File: config.mk
export PLATFORM = asap7
export DESIGN_NAME = sudoku_status_hud
export DESIGN_NICKNAME = d
export VERILOG_FILES = /design/src/rtl/sudoku_status_hud.sv
export SDC_FILE = /design/constraint.sdc
export NUM_CORES = 1
export LEC_CHECK = 0
export ABC_AREA = 1
export BUFFER_PORTS_ARGS = -buffer_cell BUFx2_ASAP7_75t_R
export CAP_MARGIN = 25
export CORE_AREA = 1 1 15.8 16
export CORNER = BC
export DETAILED_ROUTE_END_ITERATION = 16
export DIE_AREA = 0 0 16.8 17
export PLACE_DENSITY = 0.71
export SLEW_MARGIN = 20
export SYNTH_ARGS = -nofsm -noshare
export SYNTH_HDL_FRONTEND = slang
export SYNTH_SLANG_ARGS = --single-unit
File: constraint.sdc
# times in ps, capacitances in fF
create_clock -name clock -period 240 [get_ports clock]
set_input_delay 36 -clock clock [delete_from_list [all_inputs] [get_ports clock]]
set_output_delay 36 -clock clock [all_outputs]
set_load 2 [all_outputs]
File: src/rtl/sudoku_status_hud.sv
// Solver status HUD: lifecycle FSM, step counter, failure blink,
// debounced cursor snapshot and occupancy-mask view selection.
module sudoku_status_hud #(
  parameter int ORDER     = 3,
  parameter int BLINK_DIV = 25_000_000,
  parameter int STEP_W    = 32,
  localparam int LEN      = ORDER * ORDER,
  localparam int CW       = $clog2(LEN)
) (
  input  logic              clock,
  input  logic              reset,
  input  logic              start,
  input  logic              done_success,
  input  logic              done_failure,
  input  logic [CW-1:0]     cursor_row,
  input  logic [CW-1:0]     cursor_col,
  input  logic              key_sample,
  input  logic              key_view,
  input  logic [LEN-1:0]    occ_row,
  input  logic [LEN-1:0]    occ_col,
  input  logic [LEN-1:0]    occ_blk,
  output logic [LEN-1:0]    leds,
  output logic [6:0]        hex_status,
  output logic [6:0]        hex_row,
  output logic [6:0]        hex_col,
  output logic [1:0]        view_mode,
  output logic [STEP_W-1:0] step_count
);

  localparam int BW = (BLINK_DIV > 2) ? $clog2(BLINK_DIV) : 1;
  localparam logic [BW-1:0] BLINK_MAX = BW'(BLINK_DIV - 1);

  localparam logic [6:0] SEG_BLANK = 7'b1111111;
  localparam logic [6:0] SEG_DASH  = 7'b0111111;
  localparam logic [6:0] SEG_S     = 7'b0010010;
  localparam logic [6:0] SEG_F     = 7'b0001110;

  typedef enum logic [1:0] {
    IDLE,
    RUN,
    SUCCESS,
    FAILURE
  } state_e;

  state_e state_q, state_d;

  logic [STEP_W-1:0] step_q, step_d;
  logic [BW-1:0]     blink_cnt_q, blink_cnt_d;
  logic              blink_vis_q, blink_vis_d;

  logic [1:0] s1_q, s1_d;
  logic [1:0] s2_q, s2_d;
  logic [1:0] p_q, p_d;
  logic [1:0] key_edge;

  logic [6:0]     hex_row_q, hex_row_d;
  logic [6:0]     hex_col_q, hex_col_d;
  logic [1:0]     view_q, view_d;
  logic [LEN-1:0] leds_q, leds_d;

  function automatic logic [6:0] glyph(input logic [CW-1:0] c);
    logic [3:0] v;
    v = 4'(c);
    if (32'(c) >= 32'(LEN)) begin
      glyph = SEG_BLANK;
    end else begin
      unique case (v)
        4'h0: glyph = 7'b1000000;
        4'h1: glyph = 7'b1111001;
        4'h2: glyph = 7'b0100100;
        4'h3: glyph = 7'b0110000;
        4'h4: glyph = 7'b0011001;
        4'h5: glyph = 7'b0010010;
        4'h6: glyph = 7'b0000010;
        4'h7: glyph = 7'b1111000;
        4'h8: glyph = 7'b0000000;
        4'h9: glyph = 7'b0010000;
        4'ha: glyph = 7'b0001000;
        4'hb: glyph = 7'b0000011;
        4'hc: glyph = 7'b1000110;
        4'hd: glyph = 7'b0100001;
        4'he: glyph = 7'b0000110;
        default: glyph = 7'b0001110;
      endcase
    end
  endfunction

  always_comb begin
    state_d = state_q;
    unique case (state_q)
      IDLE:    if (start) state_d = RUN;
      RUN: begin
        if (done_success)      state_d = SUCCESS;
        else if (done_failure) state_d = FAILURE;
      end
      SUCCESS: if (start) state_d = RUN;
      FAILURE: if (start) state_d = RUN;
      default: state_d = IDLE;
    endcase
  end

  always_comb begin
    step_d = step_q;
    if (state_q != RUN && state_d == RUN) begin
      step_d = '0;
    end else if (state_q == RUN && step_q != '1) begin
      step_d = step_q + STEP_W'(1);
    end
  end

  // Blink restarts visible whenever FAILURE is (re)entered.
  always_comb begin
    blink_cnt_d = blink_cnt_q;
    blink_vis_d = blink_vis_q;
    if (state_q != FAILURE) begin
      blink_cnt_d = '0;
      blink_vis_d = 1'b1;
    end else if (blink_cnt_q == BLINK_MAX) begin
      blink_cnt_d = '0;
      blink_vis_d = ~blink_vis_q;
    end else begin
      blink_cnt_d = blink_cnt_q + BW'(1);
    end
  end

  always_comb begin
    hex_status = SEG_BLANK;
    unique case (state_q)
      IDLE:    hex_status = SEG_BLANK;
      RUN:     hex_status = SEG_DASH;
      SUCCESS: hex_status = SEG_S;
      FAILURE: hex_status = blink_vis_q ? SEG_F : SEG_BLANK;
      default: hex_status = SEG_BLANK;
    endcase
  end

  // bit 0 = key_sample, bit 1 = key_view
  always_comb begin
    s1_d     = {key_view, key_sample};
    s2_d     = s1_q;
    p_d      = s2_q;
    key_edge = s2_q & ~p_q;
  end

  always_comb begin
    hex_row_d = hex_row_q;
    hex_col_d = hex_col_q;
    if (key_edge[0]) begin
      hex_row_d = glyph(cursor_row);
      hex_col_d = glyph(cursor_col);
    end
  end

  always_comb begin
    view_d = view_q;
    if (key_edge[1]) begin
      view_d = (view_q == 2'd2) ? 2'd0 : view_q + 2'd1;
    end
    unique case (view_q)
      2'd1:    leds_d = occ_col;
      2'd2:    leds_d = occ_blk;
      default: leds_d = occ_row;
    endcase
  end

  always_ff @(posedge clock) begin
    if (reset) begin
      state_q     <= IDLE;
      step_q      <= '0;
      blink_cnt_q <= '0;
      blink_vis_q <= 1'b1;
      s1_q        <= '0;
      s2_q        <= '0;
      p_q         <= '0;
      hex_row_q   <= SEG_DASH;
      hex_col_q   <= SEG_DASH;
      view_q      <= 2'd0;
      leds_q      <= '0;
    end else begin
      state_q     <= state_d;
      step_q      <= step_d;
      blink_cnt_q <= blink_cnt_d;
      blink_vis_q <= blink_vis_d;
      s1_q        <= s1_d;
      s2_q        <= s2_d;
      p_q         <= p_d;
      hex_row_q   <= hex_row_d;
      hex_col_q   <= hex_col_d;
      view_q      <= view_d;
      leds_q      <= leds_d;
    end
  end

  assign leds       = leds_q;
  assign hex_row    = hex_row_q;
  assign hex_col    = hex_col_q;
  assign view_mode  = view_q;
  assign step_count = step_q;

endmodule

==> metrics.cfg, run 1 <==
[run_status]
status = finished clean

[grt]
m3_usage = 0.141
grt_max_degree = 24
use_m2 = 0.160
grt.busiest_layer = M2
gr-usage-all-layers = 0.0729
overflow = 0
m4_usage = 0.0448
grt_pass1_wl_um = 2710
grt_pass1_vias = 5808

[detailed_routing]
firstDrtPassIters = 2
post_drt_wl_per_cell_um = 1.71
antenna_left = 0
num_vias = 5992
route.detailed.drc = 0
post_drt_via_cell_ratio = 6.19
wirelength_um = 1660
first_iter_violations = 81

[cells_and_area]
drive_gt1_frac = 0.289
instances_no_fill = 968
syn2layout_area_growth_pct = 16.0
antennaDiodeCount = 0
nNetsFinal = 895
fill_cells = 1129

[yosys]
ys_seq_area_frac = 0.309
avgSynthCellArea_um2 = 0.117
async_flop_share = 0
synth_flop_cell = DFFHQNx1
yosys_warnings = 1
synth_top_area_frac = 0.309
synthTopCellsByArea = DFFHQNx1, NOR2x1, NAND2x1, AOI21x1, INVx1
synthDistinctLibCells = 30
synth_seq_cells = 91
postSynthCellCount = 734
netlist_area_um2 = 85.7
yosys.area.top_type = DFFHQNx1
synth_nets = 776

[power_and_ir_drop]
power.density_nw_per_um2 = 11400
leakage_nw = 59.1
p_int_uw = 816
p_comb_frac = 0.122
p_clk_frac = 0.359
switching_share = 0.282
seq_power_share = 0.519
p_switching_uw = 321
peakVddDrop_mv = 5.13

[clock_tree]
cts_buffer_depth = 2
htreeDepth = 3
cts_tree = built
clk_pin_slew_ps = 24
ctsRootBufferMaster = BUFx4
clk_latency_ps = 51
cts_sinks = 91
cts_buffers = 9

[floorplanning]
core_area_um2 = 219
rows = 55
start_util = 0.392
die_x_um = 16.8
pin_count = 106
die-area_um2 = 286
die_h_um = 17

[timing]
relSlewSlack = 0.740
fmax_mhz = 4350
slew_violations = 0
finalCritPeriodShare = 0.958
finalSetupViolCount = 0
worst_slew_pin_slew_ps = 83.3
final-hold-violation-count = 0
clock_skew_ps = 4.14
tns_ps = 0
period_minus_slack_ps = 230
rsz0062_at_grt = no

[critical_path]
cp.arrival_ps = 267
path_class = flop to flop
rrSetupSlack_ps = 10
startpoint_type = flop
setup.worst_path.end_class = flop
path_max_fanout = 7
worst-endpoint-required_ps = 277

[flow_run]
drv_cap = 0

[placed_design]
placedCellCount = 947
place_congestion = 0.571
dp_hpwl_um = 1360
port_buffers = 104

[hold_path]
min_path_type = input pin to flop

[cell families after synthesis]
kind of cell	synth area share
DFF	0.309
AOI/OAI and AO/OA	0.179
buffers and inverters	0.0820
other	0.000510
and+or+nand+nor	0.400
xor gates and xnor gates	0.0299
[flip-flops by register name (all words and copies together), names as in the netlist]
signal / count
step_count: 32
p_q: 2
blink_vis_q: 1
hex_row: 7
p_d: 2
view_mode: 2
blink_cnt_q: 25
state_q: 2
s1_q: 2
leds: 9
hex_col: 7
[power by group through the flow]
stage	Clock [mW]	Combinational, mW	Sequential (mW)
floorplan	0	0.101	0.612
global placement	0	0.135	0.613
finish	0.408	0.138	0.590
detailed placement	0	0.135	0.613
CTS	0.417	0.136	0.590
global route	0.429	0.146	0.591
[Yosys cell counts (3+ instances only)]
cell      instances
AND2x2           36
AND3x1           26
AND4x1            4
AO21x1           20
AO221x1           5
AO22x1           10
AOI21x1          45
BUFx2            12
BUFx3             3
BUFx6f            3
DFFHQNx1         91
INVx1           117
NAND2x1         112
NAND2x2          15
NAND3x1           7
NOR2x1          118
NOR2x2            6
NOR3x1           20
OA211x2           4
OA21x2           18
OAI21x1          31
OR2x2             6
OR4x1             3
XOR2x2           16
[worst paths after layout]
kind                       start  depth (start not counted)             end
hold reg to reg          s1_q[0]                          1          p_d[0]
setup / recovery  step_count[28]                          9  step_count[19]
setup reg to reg  step_count[28]                          9  step_count[19]
hold / removal             start                          2      state_q[0]
[placed cells by master, fill, tap and decap left out, types with 3 or more instances in the layout]
cell type | synthesis | final
OA211x2 | 4 | 4
NOR2x2 | 6 | 6
DFFHQNx1 | 91 | 89
NOR3x1 | 20 | 20
BUFx2 | 12 | 107
AND2x2 | 36 | 36
OR4x1 | 3 | 3
OAI21x1 | 31 | 31
OR2x2 | 6 | 6
AND4x1 | 4 | 4
NAND3x1 | 7 | 7
AND3x1 | 26 | 26
AO22x1 | 10 | 10
BUFx4 | 0 | 9
NOR2x1 | 118 | 118
INVx1 | 117 | 117
NAND2x1 | 112 | 112
NAND2x2 | 15 | 15
AO21x1 | 20 | 20
BUFx3 | 3 | 20
XOR2x2 | 16 | 16
AO221x1 | 5 | 5
OA21x2 | 18 | 18
AOI21x1 | 45 | 45
[through the flow]
step,utilization,cell area (µm²),power (mW),hold slack [ps],setup slack (ps)
floorplan,-,85.7,0.712,32.8,23.4
global placement,0.440,96.3,0.748,33.0,9.29
CTS,0.453,99.1,1.14,4.17,0.876
finish,0.454,99.4,1.14,5.64,10.1
global route,0.454,99.4,1.17,2.67,0.729
detailed placement,0.440,96.3,0.748,33.2,5.55
[critical path: stages (launching register included)]
cell and delay, ps:
DFFHQNx1 53, NOR2x1 23, NAND2x1 21, NOR2x1 14, NAND2x2 20, INVx1 10
NAND2x1 26, BUFx3 27, NAND3x1 10, AOI21x1 10
[routing by layer]
| layer | part of all wire | wire, µm |
|---|---|---|
| M3 | 0.46 | 760 |
| M2 | 0.41 | 672 |
| M6 | 0 | 0 |
| M5 | 0.017 | 28 |
| M7 | 0 | 0 |
| M4 | 0.12 | 196 |
[cell type report]
| cell class | count | area [µm²] | area share |
|---|---|---|---|
| clock buffers | 11 | 1.43 | 0.0144 |
| clock inverters | 5 | 1.22 | 0.0123 |
| inverters | 118 | 5.21 | 0.0523 |
| multi-input cells | 505 | 52.1 | 0.524 |
| flip-flops and latches | 91 | 26.6 | 0.267 |
| well taps | 110 | 3.21 | 0.0323 |
| tie cells | 1 | 0.0437 | 0.000440 |
| repair buffers | 127 | 9.62 | 0.0968 |
[repair_timing]
action                     4_1_cts  5_1_grt
hold buffers                     2        0
hold endpoints to repair         2        0
setup endpoints to repair        0       16
resized for setup                0        3
setup buffers                    0        3
(Power assumes the default switching activity.)
==> run 2, diff against run 1 <==
--- a/config.mk
+++ b/config.mk
@@ -12,7 +12,9 @@
 export CORNER = BC
 export DETAILED_ROUTE_END_ITERATION = 16
 export DIE_AREA = 0 0 16.8 17
+export MAX_ROUTING_LAYER = M5
 export PLACE_DENSITY = 0.71
+export REMOVE_ABC_BUFFERS = 1
 export SLEW_MARGIN = 20
 export SYNTH_ARGS = -nofsm -noshare
 export SYNTH_HDL_FRONTEND = slang
==> metrics.cfg, run 2 (synthesis results as in run 1) <==
[run_status]
status = finished clean

[grt]
overflow = 0
use_m2 = 0.166
m4_usage = 0.0296
m3_usage = 0.143
grt.busiest_layer = M2
grt_pass1_wl_um = 2690
grt_max_degree = 24
gr-usage-all-layers = 0.0957
grt_pass1_vias = 5732

[placed_design]
port_buffers = 104
place_congestion = 0.668
dp_hpwl_um = 1360
placedCellCount = 946
post-place-ws_ps = 10.7

[detailed_routing]
firstDrtPassIters = 3
post_drt_via_cell_ratio = 6.18
first_iter_violations = 102
antenna_left = 0
num_vias = 5956
wirelength_um = 1670
post_drt_wl_per_cell_um = 1.73
route.detailed.drc = 0

[critical_path]
cp.arrival_ps = 266
path_class = flop to flop
crit_family = simple AND/OR/NAND/NOR gates
path_max_fanout = 10
setup.worst_path.end_class = flop
path_cells = NOR2x1, NAND2x2, NOR2x2, NAND2x2, OAI21x1, BUFx3, NAND2x1, AOI21x1
worst-endpoint-required_ps = 277
startpoint_type = flop
cpMostUsedCell = NAND2x2
crit_cells = 8
rr_worst_depth = 8
path_buf_inv = 1
crit_slowest_cell = DFFHQNx1
cpPeakStageDelay_ps = 51

[timing]
relSlewSlack = 0.752
clock_skew_ps = 4.41
rsz0062_at_grt = no
fmax_mhz = 4360
period_minus_slack_ps = 230
setup_slack_ps = 10.5
final-hold-violation-count = 0
worst_slew_pin_slew_ps = 79.4
tns_ps = 0
finalCritPeriodShare = 0.956
slew_violations = 0
finalSetupViolCount = 0

[power_and_ir_drop]
leakage_nw = 59.2
power.density_nw_per_um2 = 12000
peakVddDrop_mv = 4.00

[cells_and_area]
syn2layout_area_growth_pct = 15.3
instances_no_fill = 964
nNetsFinal = 891
largest_reg_flops = 32
final_common_cell = NOR2x1
drive_gt1_frac = 0.285
antennaDiodeCount = 0
final_cell_mix = NOR2x1, INVx1, NAND2x1
fin_util = 0.452

[clock_tree]
cts_buffers = 9
clk_pin_slew_ps = 22
htreeDepth = 3
cts_sinks = 91
ctsRootBufferMaster = BUFx4
cts_tree = built
cts_buffer_depth = 2
clk_latency_ps = 51

[hold_path]
whs_path_depth = 3
min_path_type = input pin to flop

[floorplanning]
die-area_um2 = 286
start_util = 0.392
rows = 55
core_area_um2 = 219
pin_count = 106
die_x_um = 16.8
die_h_um = 17

[flow_run]
drv_cap = 0

[run 2: changes by cell type in the layout (fill, tap and decap cells not counted), sizes merged]
cell	change
BUF	-1
CKINVDC	-3
[run 2: routing by layer]
metal	up-vias	wire, µm
M1	2526	-
M7	-	0
M2	3078	678
M4	39	171
M6	0	0
M5	0	40
M3	313	776
[run 2: what timing repair did]
item | 4_1_cts | 5_1_grt
setup buffers | 0 | 0
endpoints found under the hold margin | 2 | 0
gates resized for setup | 0 | 2
hold buffers | 2 | 0
setup endpoints to repair | 0 | 10
[run 2: power breakdown]
| group | leakage, nW | internal [mW] | switching [mW] | total, mW |
|---|---|---|---|---|
| Sequential | 14.5 | 0.582 | 0.00711 | 0.590 |
| Combinational | 42.7 | 0.0589 | 0.0770 | 0.136 |
| Clock | 2.11 | 0.247 | 0.214 | 0.461 |
[run 2: per-stage QoR]
step	instance area [µm²]	hold WS, ps	total power, mW
2_1_floorplan	83.9	31.2	0.702
3_3_place_gp	96.2	32.8	0.749
3_5_place_dp	96.2	33.1	0.749
4_1_cts	98.8	5.13	1.19
5_1_grt	98.9	4.71	1.22
6_report	98.9	7.65	1.19
[run 2: layout make-up]
cell class                      instances  area, µm²
Timing Repair Buffer                  123       9.27
Tie cell                                1     0.0437
Clock buffer                           14       2.17
Tap cell                              110       3.21
Multi-Input combinational cell        505       52.2
Inverter                              118       5.21
Clock inverter                          2      0.233
Fill cell                            1161        120
Sequential cell                        91       26.5
[run 2: worst paths after layout]
check                           slack [ps]              to           from
worst max-delay path                    10  step_count[26]  step_count[5]
worst min-delay path                     8      state_q[1]          start
worst max register to register          10  step_count[26]  step_count[5]
worst min register to register          34          p_d[0]        s1_q[0]
[run 2: worst min-delay path: stages]
cell,delay [ps]
BUFx2,12
NOR2x1,6
OA21x2,16
==> run 3, diff against run 2 <==
--- a/config.mk
+++ b/config.mk
@@ -5,16 +5,16 @@
 export SDC_FILE = /design/constraint.sdc
 export NUM_CORES = 1
 export LEC_CHECK = 0
-export ABC_AREA = 1
 export BUFFER_PORTS_ARGS = -buffer_cell BUFx2_ASAP7_75t_R
 export CAP_MARGIN = 25
-export CORE_AREA = 1 1 15.8 16
+export CORE_AREA = 1.5 1.5 14.9 15.1
 export CORNER = BC
 export DETAILED_ROUTE_END_ITERATION = 16
-export DIE_AREA = 0 0 16.8 17
+export DIE_AREA = 0 0 16.4 16.6
 export MAX_ROUTING_LAYER = M5
 export PLACE_DENSITY = 0.71
 export REMOVE_ABC_BUFFERS = 1
+export SKIP_CTS_REPAIR_TIMING = 1
 export SLEW_MARGIN = 20
 export SYNTH_ARGS = -nofsm -noshare
 export SYNTH_HDL_FRONTEND = slang
==> metrics.cfg, run 3 <==
[floorplanning]
start_util = 0.396
die-area_um2 = 272
die_x_um = 16.4
rows = 49
die_h_um = 16.6
pin_count = 106
core_area_um2 = 176

[cells_and_area]
drive_gt1_frac = 0.407
largest_reg_flops = 32
instances_no_fill = 783
syn2layout_area_growth_pct = 18.7
fin_util = 0.470
nNetsFinal = 722
final_cell_mix = BUFx2, DFFHQNx1, INVx1
antennaDiodeCount = 0
final_cell_area_um2 = 82.9
final_common_cell = BUFx2

[clock_tree]
cts_sinks = 91
htreeDepth = 3
clk_latency_ps = 50
cts_tree = built
ctsRootBufferMaster = BUFx4
cts_buffer_depth = 2
cts_buffers = 9
clk_pin_slew_ps = 22

[critical_path]
cp.arrival_ps = 265
worst-endpoint-required_ps = 281
rr_worst_depth = 5
path_max_fanout = 10
setup.worst_path.end_class = flop
rrSetupSlack_ps = 16
startpoint_type = flop
reg2reg_from = step_count[3]
path_class = flop to flop
r2r-end = step_count[26]
critPathLaunch = step_count[3]

[power_and_ir_drop]
p_total_mw = 1.13
leakage_nw = 54.0
power.density_nw_per_um2 = 13600
peakVddDrop_mv = 5.21

[detailed_routing]
antenna_left = 0
wl_m3_um = 717
num_vias = 5367
route.detailed.drc = 0
first_iter_violations = 113
wl_m2_um = 616
post_drt_via_cell_ratio = 6.85
post_drt_wl_per_cell_um = 1.94
wirelength_um = 1520
route.m4.wl_um = 138
firstDrtPassIters = 4

[grt]
grt_max_degree = 28
overflow = 0
grt_pass1_wl_um = 2420
gr-usage-all-layers = 0.0869
grt_pass1_vias = 5134

[timing]
finalCritPeriodShare = 0.932
clock_skew_ps = 3.69
period_minus_slack_ps = 224
fmax_mhz = 4470
relSlewSlack = 0.694
slew_violations = 0
worst_slew_pin_slew_ps = 97.8
setup_slack_ps = 16.4
rsz0062_at_grt = no
hold_ws_ps = 6.85
finalSetupViolCount = 0
tns_ps = 0
final-hold-violation-count = 0

[run_status]
status = finished clean

[yosys]
synth_most_common_cell = DFFHQNx1
synth_flop_cell = DFFHQNx1
synthTopCellsByArea = DFFHQNx1, AO21x1, INVx1, AND2x2, OR2x2
postSynthCellCount = 567
yosys_warnings = 1
avgSynthCellArea_um2 = 0.123
synth_top_area_frac = 0.380
synthTopCellsByCount = DFFHQNx1, INVx1, AO21x1
synth_seq_cells = 91
async_flop_share = 0
yosys.area.top_type = DFFHQNx1
netlist_area_um2 = 69.8
synthDistinctLibCells = 29
ys_seq_area_frac = 0.380

[placed_design]
port_buffers = 104
dpl_cell_area_um2 = 80.5
dp_hpwl_um = 1190
placedCellCount = 765
post-place-ws_ps = 15.9
place_congestion = 0.647

[flow_run]
drv_cap = 0

[hold_path]
whs_endpoint = s1_q[1]
whs_path_depth = 3
min_path_type = input pin to flop
holdCritStartpoint = key_view

[run 3: cell count changes in the layout (fill, tap and decap cells not counted), moves of 24 or more]
cell     delta
OR2x2      +29
OR3x1      +24
AO21x1     +37
INVx1      -41
AOI21x1    -37
NAND2x1    -92
NOR2x1    -104
[run 3: worst max path at each step]
stage	end	slack (ps)
after floorplan	step_count[16]	-26
final	step_count[26]	16
after detailed placement	step_count[26]	16
after global placement	step_count[12]	19
after CTS	step_count[26]	17
after global routing	step_count[29]	10
[run 3: final cells by class]
type | instances | area, µm²
clock buffer | 11 | 1.59
timing repair buffer | 140 | 10.8
sequential | 91 | 26.5
inverter | 76 | 3.32
tie | 1 | 0.0437
clock inverter | 5 | 0.685
tap | 98 | 2.86
multi-input combinational | 361 | 37.1
fill | 885 | 93.6
[run 3: cells by family (layout without fill, tap and decap cells)]
| logic type | count (synthesis) | count (layout) | synth area share |
|---|---|---|---|
| flip-flops | 91 | 91 | 0.380 |
| other | 1 | 1 | 0.000626 |
| XOR/XNOR | 10 | 10 | 0.0230 |
| buffers and inverters | 114 | 232 | 0.0883 |
| AO/OA/AOI/OAI | 135 | 135 | 0.213 |
| AND/OR/NAND/NOR | 216 | 216 | 0.295 |
[run 3: per-layer routing]
layer	global-route usage	vias up	part of all wire
M6	-	0	0
M7	-	-	0
M5	0.0164	0	0.030
M2	0.152	2851	0.41
M1	-	2176	-
M4	0.0286	55	0.091
M3	0.129	285	0.47
[run 3: critical path: stages, from the launching register on]
cell      delay [ps]
DFFHQNx1          46
OR3x1             32
OR5x1             64
NOR3x1            34
AO31x2            19
AND3x1            17
[run 3: report_power, final]
part	switching (mW)	internal [mW]	total, mW
clock	0.216	0.189	0.405
sequential	0.00531	0.581	0.587
combinational	0.0687	0.0693	0.138
total	0.290	0.840	1.13
